===== src/rtl/iic_pkg.sv =====
// Shared constants and types for the IIC SCL timing engine.
package iic_pkg;

   // Quarter encodings: two low quarters followed by two high quarters.
   localparam logic [1:0] PH_LOW0  = 2'd0;
   localparam logic [1:0] PH_LOW1  = 2'd1;
   localparam logic [1:0] PH_HIGH0 = 2'd2;
   localparam logic [1:0] PH_HIGH1 = 2'd3;

   // Default parameterisation of the timing engine.
   localparam int DEFAULT_CNT_WIDTH   = 16;
   localparam int DEFAULT_DIV_VAL     = 124;
   localparam int DEFAULT_MIN_DIV     = 2;
   localparam int DEFAULT_SYNC_STAGES = 2;

   // Engine state: idle (SCL released) or running the quarter sequence.
   typedef enum logic {
      ST_IDLE = 1'b0,
      ST_RUN  = 1'b1
   } run_state_e;

endpackage : iic_pkg


===== src/rtl/iic_sync2.sv =====
// Multi-flop synchroniser for the asynchronous SCL pad input.
// Resets to 1 so a released bus reads as high straight out of reset.
module iic_sync2 #(
   parameter int STAGES = 2
) (
   input  logic clk,
   input  logic rst_n,
   input  logic async_i,
   output logic sync_o
);

   logic [STAGES-1:0] sync_q;

   // Shift the raw pad value through the flop chain.
   always_ff @(posedge clk or negedge rst_n) begin
      if (!rst_n) begin
         sync_q <= '1;
      end else begin
         for (int i = STAGES - 1; i > 0; i--) begin
            sync_q[i] <= sync_q[i-1];
         end
         sync_q[0] <= async_i;
      end
   end

   assign sync_o = sync_q[STAGES-1];

endmodule : iic_sync2


===== src/rtl/iic_scl_timing_gen.sv =====
// IIC bit-timing engine: splits each SCL period into four equal quarters,
// drives SCL open-drain and holds the high phase while a slave stretches.
// MIN_DIV must be >= SYNC_STAGES so the stretch check point always lies
// inside the first high quarter.
module iic_scl_timing_gen
   import iic_pkg::*;
#(
   parameter int CNT_WIDTH   = DEFAULT_CNT_WIDTH,
   parameter int DEFAULT_DIV = DEFAULT_DIV_VAL,
   parameter int MIN_DIV     = DEFAULT_MIN_DIV,
   parameter int SYNC_STAGES = DEFAULT_SYNC_STAGES
) (
   input  logic                 clk,
   input  logic                 rst_n,
   input  logic                 en,
   input  logic [CNT_WIDTH-1:0] div_cfg,
   input  logic                 stretch_en,
   input  logic                 scl_in,
   output logic                 scl_oe,
   output logic [1:0]           phase,
   output logic                 quarter_pulse,
   output logic                 scl_fall_pulse,
   output logic                 scl_rise_pulse,
   output logic                 stretch_active
);

   localparam logic [CNT_WIDTH-1:0] DIV_RST = CNT_WIDTH'(DEFAULT_DIV);
   localparam logic [CNT_WIDTH-1:0] DIV_MIN = CNT_WIDTH'(MIN_DIV);
   localparam logic [CNT_WIDTH-1:0] CHK_CNT = CNT_WIDTH'(SYNC_STAGES);

   run_state_e           state_q, state_d;
   logic [CNT_WIDTH-1:0] cnt_q, cnt_d;
   logic [1:0]           phase_q, phase_d;
   logic [CNT_WIDTH-1:0] div_q, div_d;
   logic                 scl_oe_q, scl_oe_d;
   logic                 qpulse_q, qpulse_d;
   logic                 fpulse_q, fpulse_d;

   logic                 scl_sync;
   logic [CNT_WIDTH-1:0] div_clamped;
   logic                 at_check;
   logic                 scl_high_seen;
   logic                 stretch_hold;

   iic_sync2 #(
      .STAGES (SYNC_STAGES)
   ) u_sync (
      .clk     (clk),
      .rst_n   (rst_n),
      .async_i (scl_in),
      .sync_o  (scl_sync)
   );

   // Requested divider with the floor applied; only sampled at safe points.
   assign div_clamped = (div_cfg < DIV_MIN) ? DIV_MIN : div_cfg;

   // The check point sits SYNC_STAGES clocks into the first high quarter,
   // which is exactly when a released SCL has crossed the synchroniser.
   assign at_check      = (state_q == ST_RUN) && (phase_q == PH_HIGH0) && (cnt_q == CHK_CNT);
   assign scl_high_seen = !stretch_en || scl_sync;
   assign stretch_hold  = at_check && !scl_high_seen;

   // State register: counter, phase, divider and registered pad/strobe outputs.
   always_ff @(posedge clk or negedge rst_n) begin
      if (!rst_n) begin
         state_q  <= ST_IDLE;
         cnt_q    <= '0;
         phase_q  <= PH_LOW0;
         div_q    <= DIV_RST;
         scl_oe_q <= 1'b0;
         qpulse_q <= 1'b0;
         fpulse_q <= 1'b0;
      end else begin
         state_q  <= state_d;
         cnt_q    <= cnt_d;
         phase_q  <= phase_d;
         div_q    <= div_d;
         scl_oe_q <= scl_oe_d;
         qpulse_q <= qpulse_d;
         fpulse_q <= fpulse_d;
      end
   end

   // Next-state logic: idle/abort, start-up, stretch hold and quarter advance.
   always_comb begin
      state_d  = state_q;
      cnt_d    = cnt_q;
      phase_d  = phase_q;
      div_d    = div_q;
      scl_oe_d = scl_oe_q;
      qpulse_d = 1'b0;
      fpulse_d = 1'b0;

      if (!en) begin
         // Disabled: everything returns to a released, clean state and the
         // divider tracks the requested value.
         state_d  = ST_IDLE;
         cnt_d    = '0;
         phase_d  = PH_LOW0;
         div_d    = div_clamped;
         scl_oe_d = 1'b0;
      end else if (state_q == ST_IDLE) begin
         // First enabled cycle: pull SCL low and open quarter 0.
         state_d  = ST_RUN;
         cnt_d    = '0;
         phase_d  = PH_LOW0;
         scl_oe_d = 1'b1;
         qpulse_d = 1'b1;
         fpulse_d = 1'b1;
      end else if (stretch_hold) begin
         // Slave still holds SCL low: freeze the counter at the check point.
         cnt_d = cnt_q;
      end else if (cnt_q == div_q) begin
         cnt_d    = '0;
         phase_d  = phase_q + 2'd1;
         qpulse_d = 1'b1;
         if (phase_q == PH_HIGH1) begin
            // Period boundary: the only running point where the divider may change.
            fpulse_d = 1'b1;
            div_d    = div_clamped;
         end
         scl_oe_d = (phase_d == PH_LOW0) || (phase_d == PH_LOW1);
      end else begin
         cnt_d = cnt_q + CNT_WIDTH'(1);
      end
   end

   // Output logic: registered pad/strobes plus the check-point indications.
   always_comb begin
      scl_oe         = scl_oe_q;
      phase          = phase_q;
      quarter_pulse  = qpulse_q;
      scl_fall_pulse = fpulse_q;
      scl_rise_pulse = at_check && scl_high_seen;
      stretch_active = stretch_hold;
   end

endmodule : iic_scl_timing_gen


===== config.mk =====
export PLATFORM = asap7
export DESIGN_NAME = iic_scl_timing_gen
export DESIGN_NICKNAME = d
export VERILOG_FILES = /design/src/rtl/iic_pkg.sv /design/src/rtl/iic_sync2.sv /design/src/rtl/iic_scl_timing_gen.sv
export SDC_FILE = /design/constraint.sdc
export NUM_CORES = 1
export LEC_CHECK = 0
export BUFFER_PORTS_ARGS = -buffer_cell BUFx2_ASAP7_75t_R
export CORE_MARGIN = 1
export CORE_UTILIZATION = 60
export CORNER = TC
export DETAILED_ROUTE_END_ITERATION = 16
export PLACE_DENSITY = 0.83
export SETUP_SLACK_MARGIN = 15.0
export SLEW_MARGIN = 20
export SYNTH_ARGS = -nofsm -noshare
export SYNTH_HDL_FRONTEND = slang
export SYNTH_SLANG_ARGS = --single-unit

===== constraint.sdc =====
# times in ps, capacitances in fF
create_clock -name clk -period 610 [get_ports clk]
set_input_delay 0 -clock clk [delete_from_list [all_inputs] [get_ports clk]]
set_output_delay 0 -clock clk [all_outputs]
set_load 0.5 [all_outputs]

Yosys cells after proc, flatten, opt, wreduce, memory -nomap -nowiden
Index checks and enable logic that the tools add are counted.
{"block": "totals", "reg_bits": 40, "latch_bits": 0, "mem_bits_rw": 0, "romBits": 0, "in_bits": 21, "out_inout_bits": 7, "elab_cells": 61, "mem_count": 0}
{"block": "classes", "addsub": 2, "mul": 0, "div_mod_pow": 0, "n_lt_le_gt_ge": 1, "eq_ne": 11, "n_shift": 0, "n_mux": 28, "n_bitwise": 0, "reduce_logical": 11}
{"cell": "16-bit 2-to-1 mux", "count": 10}
{"cell": "16-bit by 1-bit adder with 16-bit output, second input constant", "count": 1}
{"cell": "16-bit equality test", "count": 1}
{"cell": "16-bit by 2-bit equality test with 1-bit output, second input constant", "count": 1}
{"cell": "16-bit by 2-bit < comparator with 1-bit output, second input constant", "count": 1}
{"cell": "1-bit 2-to-1 mux", "count": 14}
{"cell": "2-bit 2-to-1 mux", "count": 4}
{"cell": "2-bit by 1-bit inequality test with 1-bit output, second input constant", "count": 3}
{"cell": "2-bit equality test, second input constant", "count": 2}
{"cell": "1-bit logical AND", "count": 4}
{"cell": "4-bit AND reduction", "count": 1}
{"cell": "3-bit by 2-bit inequality test with 1-bit output, second input constant", "count": 1}
{"cell": "3-bit inequality test, second input constant", "count": 1}
{"cell": "2-bit by 1-bit adder with 2-bit output, second input constant", "count": 1}
{"cell": "2-bit by 1-bit equality test with 1-bit output, second input constant", "count": 1}
{"cell": "1-bit zero test", "count": 2}
{"cell": "2-bit zero test", "count": 1}
{"cell": "1-bit logical OR", "count": 2}
{"cell": "2-bit inequality test, second input constant", "count": 1}
{"cell": "2-bit AND reduction", "count": 1}

Logic depth before layout (Yosys ltp)
Gate-level depths: netlist (run 1).
{"block": "logic_depth", "word_depth": 7, "mapped_depth": 9, "ltp_nobuf": 8}

By module
From an unflattened synthesis (run 1), not the netlist that was laid out.
{"block": "hier_totals", "cells_unflattened": 196, "hier_area_um2": 31.566}
{"mod": "iic_scl_timing_gen", "instances": 1, "cells_per_inst": 191, "area_each_um2": 30.618, "seq_area_each_um2": 14.405}
{"mod": "iic_sync2", "instances": 1, "cells_per_inst": 5, "area_each_um2": 0.948, "seq_area_each_um2": 0.758}

Worst setup path after synthesis (run 1)
OpenSTA, ideal clock, no wires.
{"block": "synth_path", "path_type": "reg2reg", "start": "reg cnt_q[2]", "end": "reg cnt_q[15]", "setup_time_ps": 18.5, "t_arrival_ps": 318.4, "t_required_ps": 591.5, "slack_ps": 273.1, "stages_incl_launch_ff": 8, "n_path_buf": 1, "synth_period_minus_slack_ps": 336.9, "path_cell_list": "DFFASRHQNx1 > OR5x1 > BUFx3 > OR4x1 > OR5x1 > NOR2x1 > XNOR2x1 > AND2x4"}
{"block": "synth_between", "elab_chain_len": 5, "word_cells_on_any_way": 10, "classes_between": "add/sub: 1; eq/ne: 3; mux: 4; reduce/logical: 2"}
{"element": "start, declared", "line_no": "iic_scl_timing_gen.sv:32", "text": "logic [CNT_WIDTH-1:0] cnt_q, cnt_d;"}
{"element": "start signal, assigned", "line_no": "iic_scl_timing_gen.sv:75", "text": "cnt_q <= cnt_d;"}
{"element": "16-bit by 1-bit adder with 16-bit output or 16-bit equality test (tied branches)", "line_no": "iic_scl_timing_gen.sv:124, iic_scl_timing_gen.sv:113"}
{"element": "16-bit 2-to-1 mux", "line_no": "iic_scl_timing_gen.sv:113", "text": "end else if (cnt_q == div_q) begin"}
{"element": "16-bit 2-to-1 mux", "line_no": "iic_scl_timing_gen.sv:110", "text": "end else if (stretch_hold) begin"}
{"element": "16-bit 2-to-1 mux", "line_no": "iic_scl_timing_gen.sv:102", "text": "end else if (state_q == ST_IDLE) begin"}
{"element": "16-bit 2-to-1 mux", "line_no": "iic_scl_timing_gen.sv:94", "text": "if (!en) begin"}
Parallel ways exist; a longest one is shown, timed or not. The select of a mux whose other input is x is not followed.
A chain may end at the register's enable or synchronous reset.

Worst setup path after layout (run 1)
{"block": "layout_path", "start": "reg cnt_q[1]", "end": "reg div_q[10]"}
{"block": "layout_between", "elab_chain_len": 5, "word_cells_on_any_way": 7, "classes_between": "eq/ne: 4; reduce/logical: 3"}
{"element": "16-bit by 2-bit equality test with 1-bit output", "line_no": "iic_scl_timing_gen.sv:59", "text": "assign at_check = (state_q == ST_RUN) && (phase_q == PH_HIGH0) && (cnt_q == CHK_CNT);"}
{"element": "1-bit logical AND", "line_no": "iic_scl_timing_gen.sv:59"}
{"element": "1-bit logical AND", "line_no": "iic_scl_timing_gen.sv:61", "text": "assign stretch_hold = at_check && !scl_high_seen;"}
{"element": "2-bit inequality test (no line)"}
{"element": "4-bit AND reduction (no line) *"}
{"element": "end signal, assigned", "line_no": "iic_scl_timing_gen.sv:77", "text": "div_q <= div_d;"}
{"element": "end, declared", "line_no": "iic_scl_timing_gen.sv:34", "text": "logic [CNT_WIDTH-1:0] div_q, div_d;"}
Every way passes the cells marked *; elsewhere a longest branch is shown, timed or not.

==> results of run 1 <==
-- timing repair --
action | 4_1_cts | 5_1_grt
endpoints found under the setup margin | 0 | 0
hold buffers | 57 | 0
hold endpoints to repair | 53 | 0
-- layout make-up --
type / count / area (um^2) / share of cell area (%)
tie cells: 40 / 1.75 / 4.30
well taps: 52 / 1.52 / 3.73
clock buffers: 7 / 0.714 / 1.76
inverters: 26 / 1.15 / 2.83
flip-flops and latches: 40 / 15.2 / 37.3
repair buffers: 84 / 6.12 / 15.0
multi-input cells: 129 / 14.3 / 35.1
-- sequential cells by signal (all words and copies together), names as in the netlist --
| signal | count |
|---|---|
| quarter_pulse | 1 |
| div_q | 16 |
| cnt_q | 16 |
| phase | 2 |
| scl_fall_pulse | 1 |
| scl_oe | 1 |
| u_sync.sync_q | 2 |
| state_q | 1 |
-- per-layer routing --
layer / track usage, % / up-vias / share of wire, %
M7: 0 / - / 0
M6: 0 / 0 / 0
M5: 2.63 / 0 / 2.6
M4: 2.76 / 20 / 13
M3: 22.8 / 243 / 54
M2: 22.1 / 1333 / 31
M1: - / 902 / -
-- Yosys cell counts --
| cell | count |
|---|---|
| AND2x2 | 9 |
| AND2x4 | 1 |
| AND3x1 | 14 |
| AND4x1 | 5 |
| AND5x1 | 1 |
| AO21x1 | 16 |
| AOI211x1 | 1 |
| AOI21x1 | 2 |
| BUFx2 | 8 |
| BUFx3 | 1 |
| BUFx6f | 1 |
| DFFASRHQNx1 | 40 |
| INVx1 | 25 |
| INVx2 | 1 |
| NAND2x1 | 9 |
| NOR2x1 | 2 |
| OA211x2 | 17 |
| OA21x2 | 1 |
| OA31x2 | 1 |
| OAI21x1 | 6 |
| OR2x2 | 4 |
| OR3x1 | 7 |
| OR4x1 | 5 |
| OR5x1 | 6 |
| TIEHIx1 | 1 |
| XNOR2x1 | 1 |
| XOR2x2 | 21 |
-- where the power goes --
part	leakage (nW)	internal [mW]	total [mW]	switching [mW]
combinational	20.0	0.0170	0.0297	0.0127
clock	0.819	0.0193	0.0430	0.0237
sequential	6.37	0.0558	0.0588	0.00302
-- kinds of logic (layout without fill, tap and decap cells) --
logic type,count (synthesis),count (layout),share of synthesized area [%]
flops,40,40,48.2
compound gates,44,44,15.3
simple gates,63,63,18.8
buf+inv,36,117,6.26
xor+xnor,22,22,11.3
other cells,1,40,0.139
-- tightest hold or removal path: stages --
cell and delay (ps):
BUFx2 15, BUFx2 35, OA21x2 26
-- stage by stage --
step           power, mW  hold slack [ps]  util [%]  setup slack [ps]
6_report           0.132             3.88      80.7               189
5_1_grt            0.135             3.30      80.7               183
4_1_cts            0.130            0.645      80.7               207
3_5_place_dp      0.0817             5.89      71.1               229
3_3_place_gp      0.0814             5.45      71.1               232
2_1_floorplan     0.0761            -26.7         -               273
-- worst paths after layout --
path	slack [ps]	cells past startpoint	startpoint	end
worst max-delay path	189	7	cnt_q[1]	div_q[10]
worst min-delay path	4	3	en	quarter_pulse
worst max register to register	189	7	cnt_q[1]	div_q[10]
worst min register to register	51	1	u_sync.sync_q[0]	u_sync.sync_q[1]
max in group asynchronous	541	5	rst_n	cnt_q[4]
min in group asynchronous	10	5	rst_n	div_q[2]
==> reports/summary.txt, run 1 <==
status = complete, no violations
Starting DRT DRC Count = 58
most common cell after layout, fill and taps aside = BUFx2
Synth Cell Area = 31.4 um^2
CP top delay family = simple AND/OR/NAND/NOR gates
Seq/Total Area, Yosys = 48.2%
core area = 50.4 um^2
Final Setup Violations = 0
Slew @ Worst Pin = 144 ps
first-pass GRT wire length = 1140 um
routed wl M4 = 88 um
Worst Clk Skew = 5.62 ps
Worst Path Required = 647 ps
vias post-DR = 2498
I/O pin cnt = 28
biggest area consumer among synthesized cells = DFFASRHQNx1
Synth Register Bits = 40
cell count after placement = 314
unrepaired setup endpoints after global routing = false
largest net degree at the start of global routing = 34
crit-path max FO = 23
Leak = 27.2 nW
Clock Pin Slew Worst Setup and Hold Paths = 34 ps
Resized cells post-CTS = 0
minimum clock period = 421 ps
final worst path period share = 69.0%
wl on M2 = 212 um
Worst-Skew Late Latency = 53 ps
GRT Total Usage = 10.4%
share of the synthesized area in the top cell type = 48.2%
Area contributors post-synth = DFFASRHQNx1, XOR2x2, OA211x2, AO21x1, AND3x1
CP arrival = 457 ps
crit path capture type = register
Inserted Clock Buffers = 5
root buffer cell = BUFx2
Syn Area/Cell = 0.153 um^2
Slew HR = 55.0%
post-DP HPWL = 395 um
number of core rows = 26
M3 wire len = 369 um
CTS tree = built
Setup Fix Bufs, Post-CTS = 0
final-report hold violation count = 0
Nets = 347
Crit Path Class = reg2reg
DIE AREA = 85.4 um^2
WP buf/inv = 1
Max Slew Vio Count = 0
CP max-delay cell = DFFASRHQNx1
TritonRoute pass-1 iters = 4
synthesis warning total = 1
Num Clock Sinks = 40
area delta synth->final = 29.4%
most frequent cells in the layout = BUFx2, DFFASRHQNx1, TIEHIx1, INVx1, XOR2x2
vias in the first global route = 2274
Max rail drop VDD = 1030 uV
HP Class = in2reg
port bufs = 27
share of cells above drive strength 1 = 44.8%
Layout Cells excl Fill = 378
initial core utilization = 62.4%
unique cell type count in the Yosys netlist = 27
H-tree depth = 2
drt wl/cell = 1.82 um
# Max-Cap Violations = 0
PD cells = 3230 nW/um^2
Post-DRT Antenna Nets = 0
cell area after layout = 40.7 um^2
# DRC = 0
FILL cells = 186
Routed WL = 689 um
Fin Setup TNS = 0 ps
routability congestion estimate = 0.532
clock buffer depth = 2
width of the die = 9.24 um
Post-Place Cell Area = 35.8 um^2
die span in y = 9.24 um
diode count = 0
Max Clk Rate = 2.38 GHz
Congestion Overflow GR = 0
Synth Instances = 206
CP Launch Type = register
cells along the critical path = XOR2x2 > OR4x1 > OR5x1 > OR2x2 > OAI21x1 > AO21x1 > BUFx2
vias per cell = 6.61
CP max stage delay = 90 ps
Power figures use the tool's default switching activity.
==> run 2: changes to the inputs <==
--- a/config.mk
+++ b/config.mk
@@ -5,12 +5,13 @@
 export SDC_FILE = /design/constraint.sdc
 export NUM_CORES = 1
 export LEC_CHECK = 0
+export ABC_AREA = 1
 export BUFFER_PORTS_ARGS = -buffer_cell BUFx2_ASAP7_75t_R
 export CORE_MARGIN = 1
 export CORE_UTILIZATION = 60
 export CORNER = TC
 export DETAILED_ROUTE_END_ITERATION = 16
-export PLACE_DENSITY = 0.83
+export PLACE_DENSITY = 0.82
 export SETUP_SLACK_MARGIN = 15.0
 export SLEW_MARGIN = 20
 export SYNTH_ARGS = -nofsm -noshare
==> constraint.sdc (replaced) <==
# times in ps, capacitances in fF
create_clock -name clk -period 400 [get_ports clk]
set_input_delay 0 -clock clk [delete_from_list [all_inputs] [get_ports clk]]
set_output_delay 0 -clock clk [all_outputs]
set_load 0.5 [all_outputs]
==> run 2 against run 1 <==
Maximum frequency grew 27%. Wire length grew 16%. Critical path depth is 2 higher. Design area rose by 32%. Combinational power increased by 110%. Clock power is 51% higher. Die area rose by 33%. Largest cell class is now multi-input gates.
==> reports/summary.txt, run 2 <==
most common cell after layout, fill and taps aside = BUFx2
crit path capture type = register
Top Metal Used = M5
number of core rows = 31 (+19%)
Resized cells post-CTS = 0 (unchanged)
Max Clk Rate = 3.02 GHz (+27%)
FILL cells = 326 (+75%)
Post-Place Cell Area = 48.8 um^2 (+36%)
wl on M2 = 264 um (+25%)
biggest regs = cnt_q: 16 flops, div_q: 16 flops
Worst Clk Skew = 5.61 ps (-0.00139 ps)
Congestion Overflow GR = 0 (unchanged)
Nets = 445 (+28%)
CP Launch Type = register
Post-synth top cells = DFFASRHQNx1, INVx1, NAND2x1, NOR2x1, NAND2x2
top-count cell post-synth = DFFASRHQNx1
Num Clock Sinks = 40 (unchanged)
biggest area consumer among synthesized cells = DFFASRHQNx1
clock buffer depth = 2 (unchanged)
H-tree depth = 2 (unchanged)
synthesis warning total = 1 (unchanged)
vias post-DR = 2912 (+17%)
R2R setup slack = 68 ps (-121 ps)
Max Slew Vio Count = 0 (unchanged)
diode count = 0 (unchanged)
share of cells above drive strength 1 = 39.8% (-5.0 points)
Synth Register Bits = 40 (unchanged)
Synth Instances = 303 (+47%)
Clock Pin Slew Worst Setup and Hold Paths = 37 ps (+3 ps)
Worst Hold Depth = 6 (+3)
# DRC = 0 (unchanged)
Inserted Clock Buffers = 5 (unchanged)
Crit Path Class = reg2reg
I/O pin cnt = 28 (unchanged)
most frequent cells in the layout = BUFx2, DFFASRHQNx1, TIEHIx1, INVx1, NAND2x1
Seq/Total Area, Yosys = 33.9% (-14 points)
first-pass GRT wire length = 1320 um (+16%)
Final Setup Violations = 0 (unchanged)
Leak = 35.8 nW (+32%)
root buffer cell = BUFx2
cell area after layout = 53.8 um^2 (+32%)
width of the die = 10.6 um (+15%)
Max rail drop VDD = 1470 uV (+42%)
CTS tree = built
share of the synthesized area in the top cell type = 33.9% (-14 points)
Worst-Skew Late Latency = 54 ps (about the same)
vias in the first global route = 2931 (+29%)
Syn Area/Cell = 0.148 um^2 (-3.3%)
PD cells = 4060 nW/um^2 (+26%)
drt wl/cell = 1.64 um (-9.9%)
initial core utilization = 62.3% (-0.11 points)
routability congestion estimate = 0.547 (+2.9%)
GRT Total Usage = 9.25% (-1.2 points)
final-report hold violation count = 0 (unchanged)
# Max-Cap Violations = 0 (unchanged)
vias per cell = 5.98 (-9.5%)
area delta synth->final = 20.3%
HP Class = in2reg
Final Util = 74.9% (-5.8 points)
unrepaired setup endpoints after global routing = false
post-DP HPWL = 556 um (+41%)
Area contributors post-synth = DFFASRHQNx1, NAND2x1, NAND2x2, NAND3x2, NOR2x1
Routed WL = 800 um (+16%)
die span in y = 10.6 um (+15%)
M3 wire len = 455 um (+23%)
Starting DRT DRC Count = 85 (+47%)
status = complete, no violations
largest net degree at the start of global routing = 34 (unchanged)
Synth Cell Area = 44.7 um^2 (+42%)
Fin Setup TNS = 0 ps (unchanged)
crit-path max FO = 16 (-30%)
asr flop ratio synth = 100% (unchanged)
top_reg_cell synth = DFFASRHQNx1
minimum clock period = 332 ps (-89.0 ps)
TritonRoute pass-1 iters = 3 (-1)
CP arrival = 369 ps (-88 ps)
final worst path period share = 82.9% (+14 points)
Worst Path Required = 438 ps (-209 ps)
Post-DRT Antenna Nets = 0 (unchanged)
core area = 71.9 um^2 (+43%)
routed wl M4 = 61 um (-31%)
Slew HR = 52.1% (-3.0 points)
unique cell type count in the Yosys netlist = 33 (+22%)
Worst Reg-to-Reg Cells = 9 (+2)
port bufs = 27 (unchanged)
Tot Pwr = 0.219 mW (+66%)
Slew @ Worst Pin = 153 ps (+9.51 ps)
DIE AREA = 113 um^2 (+33%)
[run 2: cell types whose count changed in the layout (fill, tap and decap cells not counted), moves of 7 or more]
cell	delta
XNOR2x1	+9
OA211x2	-13
NOR2x1	+22
INVx1	+14
NAND3x2	+11
NAND2x2	+22
NAND2x1	+29
AND3x1	-7
XOR2x2	-16
OAI21x1	+12
AO21x1	-8
NAND3x1	+10
[run 2: area by class of cell]
class / instances / area, um^2 / share of cell area, %
Tap cell: 62 / 1.81 / 3.36
Inverter: 43 / 1.95 / 3.63
Timing Repair Buffer: 88 / 6.50 / 12.1
Clock inverter: 1 / 0.0729 / 0.135
Sequential cell: 40 / 15.2 / 28.2
Clock buffer: 7 / 0.642 / 1.19
Tie cell: 40 / 1.75 / 3.25
Multi-Input combinational cell: 206 / 25.9 / 48.2
[run 2: power by group]
group	switching, mW	internal [mW]	leakage, nW
registers	0.00560	0.0847	6.35
logic	0.0348	0.0285	28.7
clock network	0.0383	0.0267	0.793
total	0.0787	0.140	35.8
[run 2: path summary, 6_finish.rpt]
path / endpoint / start
worst min-delay path: div_q[2] / div_cfg[2]
min in group asynchronous: div_q[5] / rst_n
max in group asynchronous: cnt_q[9] / rst_n
worst max-delay path: div_q[11] / state_q
worst min register to register: u_sync.sync_q[1] / u_sync.sync_q[0]
worst max register to register: div_q[11] / state_q
[run 2: per-stage QoR]
| stage | setup slack [ps] | std cells | hold WS, ps |
|---|---|---|---|
| finish | 68.4 | 487 | 5.20 |
| global route | 52.0 | 487 | 3.19 |
| CTS | 71.6 | 486 | 0.0784 |
| detailed placement | 78.1 | 420 | 5.78 |
| global placement | 82.9 | 420 | 5.62 |
| floorplan | 98.7 | 342 | -26.7 |
[run 2: timing repair]
item / in CTS / in global routing
setup buffers: 0 / 0
endpoints found under the hold margin: 52 / 1
hold buffers: 58 / 1
[run 2: kinds of logic after synthesis]
family                 synth area share, %
other                               0.0978
AND/OR/NAND/NOR                       40.7
flip-flops                            33.9
AO/OA/AOI/OAI                         9.38
buffers and inverters                 8.05
XOR/XNOR                              7.85
[run 2: layer usage]
layer / vias to the layer above / GRT usage [%]
M7: - / 0
M6: 0 / 0
M5: 0 / 1.99
M4: 21 / 2.24
M3: 147 / 21.9
M2: 1613 / 18.3
M1: 1131 / -
[run 2: worst max-delay path, cell delays in order, from the launching register on]
cell and delay [ps]:
DFFASRHQNx1 89, INVx1 36, NAND3x1 23, NOR2x1 20, NAND3x1 17, OAI21x1 19, NOR3x2 49, OAI21x1 20
BUFx2 26, NAND2x2 11
==> run 3: changes to the inputs <==
--- a/config.mk
+++ b/config.mk
@@ -5,13 +5,13 @@
 export SDC_FILE = /design/constraint.sdc
 export NUM_CORES = 1
 export LEC_CHECK = 0
-export ABC_AREA = 1
+export ABC_AREA = 0
 export BUFFER_PORTS_ARGS = -buffer_cell BUFx2_ASAP7_75t_R
 export CORE_MARGIN = 1
-export CORE_UTILIZATION = 60
+export CORE_UTILIZATION = 53
 export CORNER = TC
 export DETAILED_ROUTE_END_ITERATION = 16
-export PLACE_DENSITY = 0.82
+export PLACE_DENSITY = 0.78
 export SETUP_SLACK_MARGIN = 15.0
 export SLEW_MARGIN = 20
 export SYNTH_ARGS = -nofsm -noshare
==> constraint.sdc (replaced) <==
# times in ps, capacitances in fF
create_clock -name clk -period 275 [get_ports clk]
set_input_delay 0 -clock clk [delete_from_list [all_inputs] [get_ports clk]]
set_output_delay 0 -clock clk [all_outputs]
set_load 0.5 [all_outputs]
==> run 3 against run 2 <==
Global-route usage grew 1.6 points. Sequential power rose by 44%. Clock skew is 0.77 ps lower. Non-clock buffer count increased by 38. The flow now finishes with violations (negative setup slack). Clock-buffer cell count did not move. Utilization grew 3.5 points. Die area shrank 17%. Power is 33% higher. Combinational power increased by 9.5%. Maximum frequency is 3.6% higher. Register-to-register slack worse by 110 ps.
==> reports/summary.txt, run 3 (same netlist as run 1, synthesis figures left out) <==
status = finished with violations
failing checks = negative setup slack
vias post-DR = 2775 (-4.7%)
unrepaired setup endpoints after global routing = true
DIE AREA = 94.1 um^2 (-17%)
Reg2Reg Capture Point = div_q[15]
Congestion Overflow GR = 0 (unchanged)
biggest regs = cnt_q: 16 flops, div_q: 16 flops
R2R setup slack = -45 ps (-114 ps)
Leak = 37.5 nW (+4.6%)
CP top delay family = simple AND/OR/NAND/NOR gates
Inserted Clock Buffers = 5 (unchanged)
Max Slew Vio Count = 0 (unchanged)
CP max stage delay = 73 ps (-16 ps)
most common cell after layout, fill and taps aside = BUFx2
Post-Place Cell Area = 38.9 um^2 (-20%)
final-report hold violation count = 0 (unchanged)
vias in the first global route = 2605 (-11%)
cells along the critical path = XOR2x2 > OR4x1 > OR5x1 > OR2x2 > BUFx6f > OA211x2 > AO21x1
Nets = 390 (-12%)
minimum clock period = 320 ps (-11.4 ps)
drt wl/cell = 1.94 um (+18%)
most frequent cells in the layout = BUFx2, DFFASRHQNx1, TIEHIx1, BUFx3, INVx1
port bufs = 27 (unchanged)
core area = 58.0 um^2 (-19%)
Crit Path Class = reg2reg
Worst Reg-to-Reg Cells = 7 (-2)
Slew HR = 60.8% (+8.7 points)
routability congestion estimate = 0.542 (-0.95%)
initial core utilization = 54.3% (-8.0 points)
clock buffer depth = 2 (unchanged)
Post-DRT Antenna Nets = 0 (unchanged)
Final Hold Slack = 3.37 ps (-1.83 ps)
number of core rows = 28 (-9.7%)
Final Setup Violations = 39 (+39)
CP max-delay cell = DFFASRHQNx1
FILL cells = 220 (-33%)
Routed WL = 823 um (+2.9%)
PD cells = 6410 nW/um^2 (+58%)
Setup WS post-layout = -45.2 ps (-114 ps)
CTS tree = built
CP Depth = 7 (-2)
vias per cell = 6.53 (+9.2%)
root buffer cell = BUFx2
# DRC = 0 (unchanged)
# Max-Cap Violations = 0 (unchanged)
Max Clk Rate = 3.12 GHz (+3.6%)
Worst Clk Skew = 4.84 ps (-0.773 ps)
crit path capture type = register
first-pass GRT wire length = 1310 um (-0.91%)
post-DP HPWL = 466 um (-16%)
diode count = 0 (unchanged)
Slew @ Worst Pin = 125 ps (-28.0 ps)
share of cells above drive strength 1 = 52.0% (+12 points)
cell area after layout = 45.5 um^2 (-16%)
TritonRoute pass-1 iters = 4 (+1)
die span in y = 9.70 um (-8.8%)
CP arrival = 372 ps (+2 ps)
I/O pin cnt = 28 (unchanged)
Worst-Skew Late Latency = 55 ps (about the same)
largest net degree at the start of global routing = 25 (-26%)
final worst path period share = 116% (+34 points)
CP endpoint = div_q[15]
Starting DRT DRC Count = 52 (-39%)
crit-path max FO = 15 (-1)
Max rail drop VDD = 1770 uV (+21%)
reg-to-reg critical path startpoint = cnt_q[10]
Final Util = 78.4% (+3.5 points)
area delta synth->final = 44.6%
Clock Pin Slew Worst Setup and Hold Paths = 36 ps (-2 ps)
Worst Path Required = 326 ps (-111 ps)
HP Class = in2async
GRT Total Usage = 10.9% (+1.6 points)
Num Clock Sinks = 40 (unchanged)
CP startpoint = cnt_q[10]
CP Launch Type = register
width of the die = 9.70 um (-8.8%)
H-tree depth = 2 (unchanged)
WP buf/inv = 1 (-1)
==> run 3: cell types whose count changed in the layout (fill, tap and decap cells not counted), sizes merged, moves of 6 or more <==
| cell | before | now |
|---|---|---|
| OAI21 | 18 | 6 |
| NAND3 | 21 | 0 |
| OA211 | 4 | 17 |
| AND3 | 8 | 14 |
| BUF | 95 | 133 |
| XOR2 | 5 | 21 |
| OR5 | 0 | 6 |
| INV | 44 | 26 |
| NAND2 | 60 | 9 |
| NOR2 | 30 | 2 |
| AO21 | 8 | 16 |
| XNOR2 | 16 | 1 |
==> run 3: per-layer routing <==
metal,part of all wire (%),wire (um),global-route usage (%),vias up
M6,0,0,0,0
M1,-,-,-,991
M2,30,246,21.9,1484
M7,0,0,0,-
M4,12,98,3.46,41
M3,55,454,24.5,259
M5,2.9,24,2.64,0
==> run 3: how the worst min path moves through the flow <==
stage | start | to | slack, ps
floorplan | rst_n | div_q[2] | -27
global placement | scl_in | u_sync.sync_q[0] | 6
finish | rst_n | div_q[1] | 3
detailed placement | scl_in | u_sync.sync_q[0] | 5
CTS | rst_n | phase[1] | 2
global route | en | quarter_pulse | 0.5
==> run 3: repair_timing <==
| item | in CTS | in global routing |
|---|---|---|
| hold buffers | 56 | 0 |
| pin swaps | 18 | 11 |
| resized for setup | 6 | 3 |
| setup buffers | 9 | 4 |
| cloned | 1 | 0 |
| setup endpoints to repair | 39 | 39 |
| hold endpoints to repair | 44 | 0 |
==> run 3: tightest hold or removal path, cell delays in order <==
cell and delay, ps:
BUFx2 13, BUFx2 16, BUFx2 16, BUFx2 18
BUFx3 31
==> run 3: cell type report <==
cell class	count	area [um^2]	share of cell area, %
Tie cell	40	1.75	3.85
Sequential cell	40	15.2	33.4
Inverter	26	1.17	2.57
Clock buffer	7	0.642	1.41
Multi-Input combinational cell	130	14.8	32.6
Tap cell	56	1.63	3.59
Timing Repair Buffer	126	10.3	22.7
==> run 3: report_power, final <==
group | internal, mW | switching [mW] | total (mW)
Combinational | 0.0393 | 0.0301 | 0.0694
Sequential | 0.124 | 0.00629 | 0.130
Clock | 0.0372 | 0.0548 | 0.0920
==> run 3: metrics by stage <==
step | setup slack (ps) | total power [mW] | std cells | TNS (ps)
finish | -45.2 | 0.291 | 425 | -1302
global route | -48.8 | 0.300 | 425 | -1438
CTS | -39.0 | 0.286 | 421 | -1095
detailed placement | -47.3 | 0.185 | 348 | -1209
global placement | -43.9 | 0.184 | 348 | -1168
floorplan | -53.6 | 0.170 | 245 | -1038
